`src/rtl/l1_snp_rsp_ctrl.sv`:
```
// ---------------------------------------------------------------------------
// l1_snp_rsp_ctrl
//
// L1-side snoop responder. It accepts one downstream snoop request
// (SDREQ_RD / SDREQ_RFO / SDREQ_INV) at a time and looks the line up in the
// L1 tag array. It applies the MESI downgrade or invalidate. When the line is
// MODIFIED it also reads the line so it can be flushed with the response.
//
// Ports:
//   clk, rst                  clock, asynchronous active-high reset
//   sureq_valid/ready/op/addr snoop request channel from the bus
//   lkup_valid/addr           tag lookup strobe and address
//   lkup_hit/st               tag result, one cycle after lkup_valid
//   dat_rd_en/addr            data array read strobe and address
//   dat_rd_data               line data, one cycle after dat_rd_en
//   upd_valid/addr/st         one-cycle MESI state write
//   sdrsp_valid/ready         snoop response handshake
//   sdrsp_rsp                 0 MISS, 1 HIT_CLEAN, 2 HIT_DIRTY
//   sdrsp_data                flushed line, meaningful with HIT_DIRTY
//   snp_busy                  transaction in flight (FSM not IDLE)
// ---------------------------------------------------------------------------
module l1_snp_rsp_ctrl #(
    parameter int AW = 32,
    parameter int LW = 512
) (
    input  logic          clk,
    input  logic          rst,
    input  logic          sureq_valid,
    output logic          sureq_ready,
    input  logic [2:0]    sureq_op,
    input  logic [AW-1:0] sureq_addr,
    output logic          lkup_valid,
    output logic [AW-1:0] lkup_addr,
    input  logic          lkup_hit,
    input  logic [2:0]    lkup_st,
    output logic          dat_rd_en,
    output logic [AW-1:0] dat_rd_addr,
    input  logic [LW-1:0] dat_rd_data,
    output logic          upd_valid,
    output logic [AW-1:0] upd_addr,
    output logic [2:0]    upd_st,
    output logic          sdrsp_valid,
    input  logic          sdrsp_ready,
    output logic [1:0]    sdrsp_rsp,
    output logic [LW-1:0] sdrsp_data,
    output logic          snp_busy
);

    // Snoop op encodings (shared with the request controller)
    localparam logic [2:0] SDREQ_RD  = 3'd1;
    localparam logic [2:0] SDREQ_RFO = 3'd2;
    localparam logic [2:0] SDREQ_INV = 3'd3;

    // MESI encodings
    localparam logic [2:0] MESI_I = 3'd0;
    localparam logic [2:0] MESI_S = 3'd1;
    localparam logic [2:0] MESI_E = 3'd2;
    localparam logic [2:0] MESI_M = 3'd3;

    // Response codes
    localparam logic [1:0] RSP_MISS  = 2'd0;
    localparam logic [1:0] RSP_CLEAN = 2'd1;
    localparam logic [1:0] RSP_DIRTY = 2'd2;

    typedef enum logic [2:0] {
        ST_IDLE = 3'd0,
        ST_LKUP = 3'd1,
        ST_EVAL = 3'd2,
        ST_DATA = 3'd3,
        ST_RESP = 3'd4
    } state_t;

    state_t          state_r;
    state_t          state_nxt_s;
    logic [2:0]      op_r;
    logic [AW-1:0]   addr_r;
    logic [1:0]      rsp_r;
    logic [LW-1:0]   data_r;
    logic            hit_s;
    logic            legal_s;
    logic            act_s;

    // A read snoop leaves a shared copy behind; RFO and INV always invalidate.
    function automatic logic [2:0] snoop_next_st(input logic [2:0] op);
        logic [2:0] st;
        case (op)
            SDREQ_RD:  st = MESI_S;
            SDREQ_RFO: st = MESI_I;
            SDREQ_INV: st = MESI_I;
            default:   st = MESI_I;
        endcase
        return st;
    endfunction

    // A tag match on an INVALID block counts as a miss; unknown ops are never acted on.
    assign hit_s   = lkup_hit && (lkup_st != MESI_I);
    assign legal_s = (op_r == SDREQ_RD) || (op_r == SDREQ_RFO) || (op_r == SDREQ_INV);
    assign act_s   = hit_s && legal_s;

    // All array addresses come from the latched request address.
    assign lkup_addr   = addr_r;
    assign dat_rd_addr = addr_r;
    assign upd_addr    = addr_r;
    assign sdrsp_rsp   = rsp_r;
    assign sdrsp_data  = data_r;

    // FSM state register
    always_ff @(posedge clk or posedge rst) begin
        if (rst) begin
            state_r <= ST_IDLE;
        end else begin
            state_r <= state_nxt_s;
        end
    end

    // FSM next-state and strobe decode
    always_comb begin
        state_nxt_s = state_r;
        sureq_ready = 1'b0;
        lkup_valid  = 1'b0;
        dat_rd_en   = 1'b0;
        upd_valid   = 1'b0;
        upd_st      = MESI_I;
        sdrsp_valid = 1'b0;
        snp_busy    = (state_r != ST_IDLE);
        case (state_r)
            ST_IDLE: begin
                // Not ready while reset is held, even though the state reads IDLE.
                sureq_ready = ~rst;
                if (sureq_valid) begin
                    state_nxt_s = ST_LKUP;
                end else begin
                    state_nxt_s = ST_IDLE;
                end
            end
            ST_LKUP: begin
                lkup_valid  = 1'b1;
                state_nxt_s = ST_EVAL;
            end
            ST_EVAL: begin
                if (act_s) begin
                    upd_valid = 1'b1;
                    upd_st    = snoop_next_st(op_r);
                    if (lkup_st == MESI_M) begin
                        dat_rd_en   = 1'b1;
                        state_nxt_s = ST_DATA;
                    end else begin
                        state_nxt_s = ST_RESP;
                    end
                end else begin
                    state_nxt_s = ST_RESP;
                end
            end
            ST_DATA: begin
                state_nxt_s = ST_RESP;
            end
            ST_RESP: begin
                sdrsp_valid = 1'b1;
                if (sdrsp_ready) begin
                    state_nxt_s = ST_IDLE;
                end else begin
                    state_nxt_s = ST_RESP;
                end
            end
            default: begin
                state_nxt_s = ST_IDLE;
            end
        endcase
    end

    // Request latch and response registers
    always_ff @(posedge clk or posedge rst) begin
        if (rst) begin
            op_r   <= 3'd0;
            addr_r <= {AW{1'b0}};
            rsp_r  <= RSP_MISS;
            data_r <= {LW{1'b0}};
        end else begin
            case (state_r)
                ST_IDLE: begin
                    if (sureq_valid) begin
                        op_r   <= sureq_op;
                        addr_r <= sureq_addr;
                    end
                end
                ST_EVAL: begin
                    if (act_s && (lkup_st == MESI_M)) begin
                        rsp_r <= RSP_DIRTY;
                    end else if (act_s) begin
                        rsp_r <= RSP_CLEAN;
                    end else begin
                        rsp_r <= RSP_MISS;
                    end
                end
                ST_DATA: begin
                    data_r <= dat_rd_data;
                    rsp_r  <= RSP_DIRTY;
                end
                ST_RESP: begin
                    if (sdrsp_ready) begin
                        data_r <= {LW{1'b0}};
                    end
                end
                default: begin
                    op_r <= op_r;
                end
            endcase
        end
    end

endmodule

```
`config.mk`:
```
export PLATFORM = asap7
export DESIGN_NAME = l1_snp_rsp_ctrl
export DESIGN_NICKNAME = d
export VERILOG_FILES = /design/src/rtl/l1_snp_rsp_ctrl.sv
export SDC_FILE = /design/constraint.sdc
export NUM_CORES = 1
export LEC_CHECK = 0
export BUFFER_PORTS_ARGS = -buffer_cell BUFx4_ASAP7_75t_R
export CAP_MARGIN = 20
export CORE_AREA = 2.5 2.5 38.1 38.3
export CORNER = WC
export CTS_BUF_LIST = BUFx8_ASAP7_75t_R BUFx16f_ASAP7_75t_R
export CTS_CLUSTER_DIAMETER = 15
export CTS_CLUSTER_SIZE = 10
export DETAILED_ROUTE_END_ITERATION = 8
export DIE_AREA = 0 0 40.6 40.8
export PLACE_DENSITY = 0.68
export SLEW_MARGIN = 20
export SYNTH_ARGS = -nofsm -noshare
export SYNTH_HDL_FRONTEND = slang
export SYNTH_SLANG_ARGS = --single-unit
```
`constraint.sdc`:
```
# times in ps, capacitances in fF
create_clock -name clk -period 11250 [get_ports clk]
set_input_delay 1125 -clock clk [delete_from_list [all_inputs] [get_ports clk]]
set_output_delay 1125 -clock clk [all_outputs]
set_load 2 [all_outputs]
```
==> results of run 1 <==
-- worst max-delay path, stage by stage --
cell	delay (ps)
BUFx4	30
AND3x1	50
AND5x1	76
BUFx4	50
-- metrics by stage --
step                      std cells  hold WS (ps)  power (W)  utilization
after global placement         4348          83.6   0.000216        0.458
after floorplan                3711          80.3   0.000187            -
final                          4428          87.8   0.000265        0.476
after CTS                      4413          86.6   0.000264        0.473
after global routing           4428          90.0   0.000273        0.476
after detailed placement       4348          86.2   0.000217        0.458
-- registers in the layout, indices dropped and copies added, names as in the netlist --
signal,count
op_r,3
sdrsp_rsp,2
sdrsp_data,512
state_r,3
dat_rd_addr,32
-- area by class of cell --
cell class,instances,share of cell area
Clock buffer,61,0.0315
Clock inverter,4,0.000730
Inverter,557,0.0410
Multi-Input combinational cell,1123,0.303
Sequential cell,552,0.349
Tap cell,328,0.0160
Tie cell,554,0.0405
Timing Repair Buffer,1249,0.218
-- kinds of logic (layout without fill, tap and decap cells) --
logic type | Yosys count | after routing | synth area share
buffers and inverters | 1482 | 1871 | 0.190
AO/OA/AOI/OAI | 1065 | 1065 | 0.365
flip-flops | 552 | 552 | 0.434
AND/OR/NAND/NOR | 58 | 58 | 0.0108
other | 2 | 554 | 0.000181
-- per-layer routing --
| layer | vias up | track usage | wire [um] |
|---|---|---|---|
| M1 | 11946 | - | - |
| M2 | 20490 | 0.223 | 4950 |
| M3 | 3526 | 0.200 | 7080 |
| M4 | 832 | 0.104 | 3540 |
| M5 | 22 | 0.0697 | 1800 |
| M6 | 4 | 0.000804 | 29 |
| M7 | - | 0 | 0 |
-- how the worst min path moves through the flow --
stage	startpoint	endpoint	cells after the start	slack [ps]
finish	sdrsp_rsp[1]	sdrsp_rsp[1]	1	88
global route	sdrsp_rsp[1]	sdrsp_rsp[1]	1	90
CTS	sdrsp_rsp[1]	sdrsp_rsp[1]	1	87
detailed placement	sdrsp_rsp[1]	sdrsp_rsp[1]	1	86
global placement	sdrsp_rsp[1]	sdrsp_rsp[1]	1	84
floorplan	sdrsp_rsp[1]	sdrsp_rsp[1]	1	80
-- power groups by stage --
stage          registers [W]  clock network, W  logic (W)
4_1_cts            0.0000673         0.0000475   0.000149
3_3_place_gp       0.0000679                 0   0.000148
2_1_floorplan      0.0000684                 0   0.000118
5_1_grt            0.0000679         0.0000493   0.000156
3_5_place_dp       0.0000680                 0   0.000149
6_report           0.0000672         0.0000474   0.000150
-- layout by cell type, fill, tap and decap left out, types with 5 or more instances in the layout --
| cell | count |
|---|---|
| AO32x1 | 513 |
| TIEHIx1 | 552 |
| OA31x2 | 512 |
| OA21x2 | 35 |
| INVx1 | 554 |
| AND3x1 | 7 |
| BUFx8 | 5 |
| DFFASRHQNx1 | 552 |
| BUFx4 | 1171 |
| BUFx5 | 35 |
| BUFx6f | 6 |
| BUFx16f | 64 |
| BUFx3 | 18 |
| OR2x2 | 36 |
==> metrics.csv, run 1 <==
metric,value,unit
post-route setup slack,8793,ps
synthesized flop and latch total,552,
Hold WC Path Type,register to register,
final instance area,599,um2
largest vdd supply drop,189,uV
most common library cells after synthesis,"BUFx2 (920), INVx1 (556), DFFASRHQNx1 (552)",
io pins,1174,
via count,36820,
switching share of power,0.384,
status,completed,
Avg WL per Cell,3.93,um
Final Wtd Congestion,0.617,
Die Area,0.00166,mm2
drt total wl,17.4,mm
Final Max Tran Viols,0,
worst setup path end,upd_st[0],
vias in the first global route,31810,
combinational share of power,0.567,
Post-synth ARST share,1.00,
"CTS clk-pin slew, worst paths",18,ps
post-placement setup slack,8790,ps
Via density,8.32,
yosys warns,1,
R2R setup slack,10214,ps
Synth Instances,3159,
fillcell total,5850,
Die Y,40.8,um
largest net degree at the start of global routing,106,
port bufs,1171,
Max-Cap Viols,0,
sequential-to-total area share from yosys stat,0.434,
nets@finish,4653,
R2R Path Start,state_r[1],
max_slew headroom,0.179,
crit path max fanout,4,
CTS H-tree depth,2,
standard-cell rows,131,
footprint of the multi-input gates,181,um2
later-pin clock latency in the skew report,157,ps
hpwl dp,12.9,mm
TritonCTS Buffers,61,
GRT Util Overall,0.119,
antenna violation net count after detailed routing,0,
skew final,19.2,ps
worst reg-to-reg path cell count,7,
synth top area cells,"DFFASRHQNx1 (43%), OA31x2 (23%), BUFx2 (14%)",
top cell type's share of synthesized area,0.434,
pwr dens,442,mW/mm2
# DRC,0,
critical path class,input port to primary output,
drt pass-1 iters,4,
Arrival @ worst endpoint,1332,ps
Starting Density,0.384,
Tmin final,2457,ps
Final Hold Violating Endpoints,0,
Final period util,0.218,
sequential share of power,0.254,
Clock Sink Count,552,
Sequential Area,209,um2
Leak,6510,nW
"Primary FF master, synth",DFFASRHQNx1,
TritonCTS clock tree,built,
Pint,0.000157,W
n_diodes,0,
Post-CTS Setup Repair Bufs,0,
Avg Synthesized Cell Area,0.153,um2
CTS Hold Bufs,0,
FF-to-FF End,sdrsp_data[381],
initial DRC count,931,
Clock Power Share,0.179,
share of cells above drive strength 1,0.464,
Chip Width,40.6,um
post-CTS sizing,0,
Max Root-Sink Buffers,3,
most frequent cell after synthesis,BUFx2,
setup TNS,0,ps
startpoint class of the critical path,input port,
CTS root buf,BUFx8,
synth unique cells,22,
Sw Pwr,0.000102,W
actual slew at the worst max-slew pin,263,ps
# setup viols final,0,
GRT overflow,0,
Mapped Area,482,um2
"area leader, netlist",DFFASRHQNx1,
maximum clock rate,0.407,GHz
critical path required time,10125,ps
global-route wire length before repair,23.6,mm
Placed Area,575,um2
Crit. Startpoint,lkup_hit,
CP endpoint kind,primary output,
RSZ-0062 raised after global routing,no,
Core ar.,0.00126,mm2
Area growth syn-to-layout,24.1,%
(Power assumes the default switching activity.)
==> run 2: changes to the inputs <==
Settings changed: CORE_AREA 2.5 2.5 38.1 38.3 to 2.5 2.5 37.6 37.8, DIE_AREA 0 0 40.6 40.8 to 0 0 40.1 40.3, PLACE_DENSITY 0.68 to 0.7.
Clock period 11250 ps to 2440 ps, I/O delays scaled along.
==> run 2 against run 1 <==
Hold slack lost 1.3 ps. Combinational power grew to 4.5 times the previous value. First-iteration DRC count grew 41%.
==> metrics.csv, run 2 (synthesis gave the netlist of run 1 again) <==
metric,value,unit
status,completed,
DR WL M3,6.85,mm
standard-cell rows,130,
# DRC,0,
Leak,6590,nW
CP endpoint kind,register,
Max-Cap Viols,0,
GRT overflow,0,
startpoint class of the critical path,register,
Area growth syn-to-layout,25.0,%
CTS Hold Bufs,0,
"commonest cells after routing, fill and taps aside","BUFx4 (1171), INVx1 (554), DFFASRHQNx1 (552), TIEHIx1 (552), AO32x1 (513)",
"CTS clk-pin slew, worst paths",16,ps
Tmin final,1127,ps
n_diodes,0,
pwr dens,2020,mW/mm2
Final Wtd Congestion,0.604,
CTS H-tree depth,3,
Final Hold Violating Endpoints,0,
# setup viols final,0,
actual slew at the worst max-slew pin,271,ps
port bufs,1171,
crit path max fanout,66,
drt pass-1 iters,4,
Die Y,40.3,um
initial DRC count,1317,
largest vdd supply drop,767,uV
Starting Density,0.392,
CTS root buf,BUFx8,
M4 usage in global routing,0.110,
GRT Max-Usage Layer,M2,
Sw Pwr,0.000473,W
Final period util,0.462,
global-route wire length before repair,23.2,mm
skew final,15.0,ps
GRT Util Overall,0.119,
Via density,8.31,
antenna violation net count after detailed routing,0,
Arrival @ worst endpoint,1226,ps
Final Max Tran Viols,0,
nets@finish,4658,
Pint,0.000737,W
max reg flops,512,
critical path class,register to register,
via count,36887,
Core ar.,0.00123,mm2
maximum clock rate,0.888,GHz
"commonest non-fill, non-tap cell in the layout",BUFx4,
TritonCTS clock tree,built,
M2 usage in global routing,0.222,
Clock Sink Count,552,
RSZ-0062 raised after global routing,no,
TritonCTS Buffers,66,
largest net degree at the start of global routing,140,
sequential share of power,0.252,
Max Root-Sink Buffers,3,
total power,0.00122,W
later-pin clock latency in the skew report,144,ps
hpwl dp,12.5,mm
Avg WL per Cell,3.83,um
Chip Width,40.1,um
post-route setup slack,1313,ps
max_slew headroom,0.152,
R2R setup slack,1313,ps
M3 GRT Util,0.197,
critical path required time,2539,ps
drt total wl,17.0,mm
share of cells above drive strength 1,0.466,
Clock Power Share,0.192,
Hold WC Path Type,register to register,
combinational share of power,0.556,
DRT M2 WL,4.71,mm
post-CTS sizing,0,
Die Area,0.00162,mm2
Post-CTS Setup Repair Bufs,0,
vias in the first global route,31686,
post-placement setup slack,1370,ps
io pins,1174,
switching share of power,0.389,
setup TNS,0,ps
routed length on M4,3.61,mm
run 2: changes by cell type in the layout (fill, tap and decap cells not counted), sizes merged:
cell | before | now
CKINVDC | 0 | 4
BUF | 1310 | 1317
run 2: metal layers:
metal  vias to the layer above  share of wire
M1                       11962              -
M2                       20451           0.28
M3                        3607           0.40
M4                         831           0.21
M5                          24           0.11
M6                          12         0.0014
M7                           -       0.000059
run 2: worst max-delay path, cell delays in order (launching register included):
cell and delay (ps):
DFFASRHQNx1 143, INVx6 107, BUFx5 136, BUFx5 153, BUFx2 162, BUFx5 149
OA31x2 93, AO32x1 39
run 2: layout make-up:
cell class	instances	area (um2)
Tap cell	326	9.51
Timing Repair Buffer	1249	132
Clock inverter	8	1.92
Multi-Input combinational cell	1123	181
Sequential cell	552	209
Clock buffer	68	20.5
Inverter	557	24.6
Tie cell	554	24.2
Fill cell	5688	627
run 2: final timing paths:
check / startpoint / endpoint / cells after the start
max reg2reg: state_r[2] / sdrsp_data[391] / 7
min: sdrsp_rsp[1] / sdrsp_rsp[1] / 1
max: state_r[2] / sdrsp_data[391] / 7
min in group asynchronous: rst / sdrsp_data[488] / 2
max in group asynchronous: rst / sdrsp_data[239] / 5
min reg2reg: sdrsp_rsp[1] / sdrsp_rsp[1] / 1
run 2: power groups by stage:
stage	Sequential [W]	Combinational, W	Clock [W]
final	0.000307	0.000676	0.000233
after global routing	0.000310	0.000703	0.000242
after CTS	0.000307	0.000665	0.000234
after detailed placement	0.000310	0.000662	0
after global placement	0.000310	0.000660	0
after floorplan	0.000309	0.000533	0
run 2: per-stage QoR:
stage               cell area [um2]  utilization  hold WS, ps  cells
global route                    603        0.490         90.0   4437
CTS                             597        0.485         87.7   4417
detailed placement              575        0.467         87.7   4341
global placement                575        0.467         88.3   4341
finish                          603        0.490         86.6   4437
floorplan                       507            -         80.3   3711
==> run 3: changes to the inputs <==
Settings changed: CORE_AREA 2.5 2.5 37.6 37.8 to 2.5 2.5 37.3 37.5, DIE_AREA 0 0 40.1 40.3 to 0 0 39.8 40, PLACE_DENSITY 0.7 to 0.73.
Clock period 2440 ps to 1024 ps, I/O delays scaled along.
==> run 3 against run 2 <==
Design area is 6.9% higher. Clock skew down 2.4 ps. Combinational power grew 150%. Flip-flop and latch count unchanged. Utilization is 4.7 points higher. Hold slack got worse by 72 ps. Setup slack worse by 1000 ps. Critical path type unchanged.
==> metrics.csv, run 3 (synthesis gave the netlist of run 1 again) <==
metric,value,unit
largest net degree at the start of global routing,110,
Sequential Area,209,um2
max_slew headroom,0.214,
CTS H-tree depth,3,
"commonest cells after routing, fill and taps aside","BUFx4 (1171), BUFx2 (561), INVx1 (554)",
Die Area,0.00159,mm2
TritonCTS clock tree,built,
CP endpoint kind,register,
critical path's slowest cell,BUFx5,
Max Root-Sink Buffers,3,
# setup viols final,0,
GRT Util Overall,0.129,
Final Max Tran Viols,0,
nets@finish,5213,
Max-Cap Viols,0,
critical path class,register to register,
io pins,1174,
Hold WC Path Type,input port to async pin,
Post-CTS Setup Repair Bufs,0,
Clock Sink Count,552,
post-route setup slack,296,ps
status,completed,
crit path max fanout,58,
maximum clock rate,1.37,GHz
"commonest non-fill, non-tap cell in the layout",BUFx4,
Area growth syn-to-layout,33.7,%
antenna violation net count after detailed routing,0,
GRT overflow,0,
"CTS clk-pin slew, worst paths",16,ps
Tmin final,728,ps
share of cells above drive strength 1,0.530,
final instance area,645,um2
Arrival @ worst endpoint,829,ps
vias in the first global route,35251,
hpwl dp,13.1,mm
Avg WL per Cell,3.64,um
skew final,12.6,ps
FF-to-FF End,sdrsp_data[408],
crit-path max cell delay,152,ps
"CP delay by family, top",buffers and inverters,
drt pass-1 iters,6,
port bufs,1171,
via count,40378,
drt total wl,18.2,mm
R2R Path Start,state_r[0],
later-pin clock latency in the skew report,140,ps
n_diodes,0,
fillcell total,4993,
Die Y,40,um
cells along the critical path,BUFx5 > BUFx6f > BUFx5 > OA31x2 > AO32x1,
post-CTS sizing,0,
# DRC,0,
global-route wire length before repair,24.9,mm
setup TNS,0,ps
Leak,7150,nW
Placed Cells incl. Taps,4356,
Final Wtd Congestion,0.609,
Worst Path Buf+Inv,3,
R2R setup slack,296,ps
post-placement setup slack,331,ps
Most Frequent Cell on Critical Path,BUFx5,
RSZ-0062 raised after global routing,no,
Core ar.,0.00120,mm2
max reg flops,512,
actual slew at the worst max-slew pin,252,ps
TritonCTS Buffers,66,
Final period util,0.711,
Final Hold Violating Endpoints,0,
startpoint class of the critical path,register,
CTS root buf,BUFx8,
total power,0.00296,W
largest vdd supply drop,1910,uV
Chip Width,39.8,um
worst reg-to-reg path cell count,5,
standard-cell rows,128,
Via density,8.09,
Layout Cells excl Fill,4989,
Starting Density,0.402,
critical path required time,1125,ps
Placed Area,576,um2
initial DRC count,1431,
footprint of the multi-input gates,181,um2
pwr dens,4600,mW/mm2
==> run 3: cell count changes in the layout (fill, tap and decap cells not counted), moves of 2 or more <==
cell / before / now
BUFx12f: 1 / 4
BUFx16f: 70 / 77
BUFx2: 5 / 561
BUFx24: 3 / 0
BUFx5: 35 / 22
BUFx6f: 7 / 12
INVx6: 3 / 1
INVx8: 2 / 0
==> run 3: area by class of cell <==
| type | instances | share of cell area |
|---|---|---|
| well taps | 321 | 0.0145 |
| flip-flops and latches | 552 | 0.325 |
| repair buffers | 1804 | 0.269 |
| tie cells | 554 | 0.0376 |
| inverters | 557 | 0.0382 |
| clock inverters | 8 | 0.00280 |
| multi-input cells | 1123 | 0.281 |
| clock buffers | 70 | 0.0326 |
==> run 3: power breakdown <==
group	switching [W]	internal [W]	total, W
logic	0.000891	0.000775	0.00167
clock network	0.000218	0.000344	0.000562
registers	0.0000518	0.000676	0.000729
==> run 3: metal layers <==
metal / GRT usage / wire, um / vias to the layer above
M1: - / - / 13074
M3: 0.237 / 8000 / 4543
M5: 0.0539 / 1250 / 24
M7: 0 / 2 / -
M4: 0.100 / 3930 / 795
M2: 0.253 / 4960 / 21938
M6: 0 / 14 / 4
==> run 3: repair_timing <==
item                                    CTS  global route
endpoints found under the setup margin    0             0
hold buffers                            526             4
endpoints found under the hold margin   529             4
==> run 3: how the worst max path moves through the flow <==
stage          startpoint              end  slack, ps  depth (start not counted)
2_1_floorplan         rst      sureq_ready         23                          2
3_3_place_gp   state_r[0]  sdrsp_data[299]        333                          5
3_5_place_dp   state_r[0]   sdrsp_data[91]        331                          5
4_1_cts        state_r[0]       lkup_valid        321                          4
5_1_grt        state_r[1]  sdrsp_data[495]        293                          5
6_report       state_r[0]  sdrsp_data[408]        296                          5
==> run 3: worst reg2reg max path, stage by stage, from the launching register on <==
cell	delay, ps
DFFASRHQNx1	100
BUFx5	112
BUFx6f	143
BUFx5	190
OA31x2	101
AO32x1	43
==> run 3: per-stage QoR <==
step | util | hold WS (ps)
after floorplan | - | 80.3
after global placement | 0.480 | 84.2
after detailed placement | 0.480 | 84.2
after CTS | 0.531 | 0.0134
after global routing | 0.537 | 0.576
final | 0.537 | 14.5
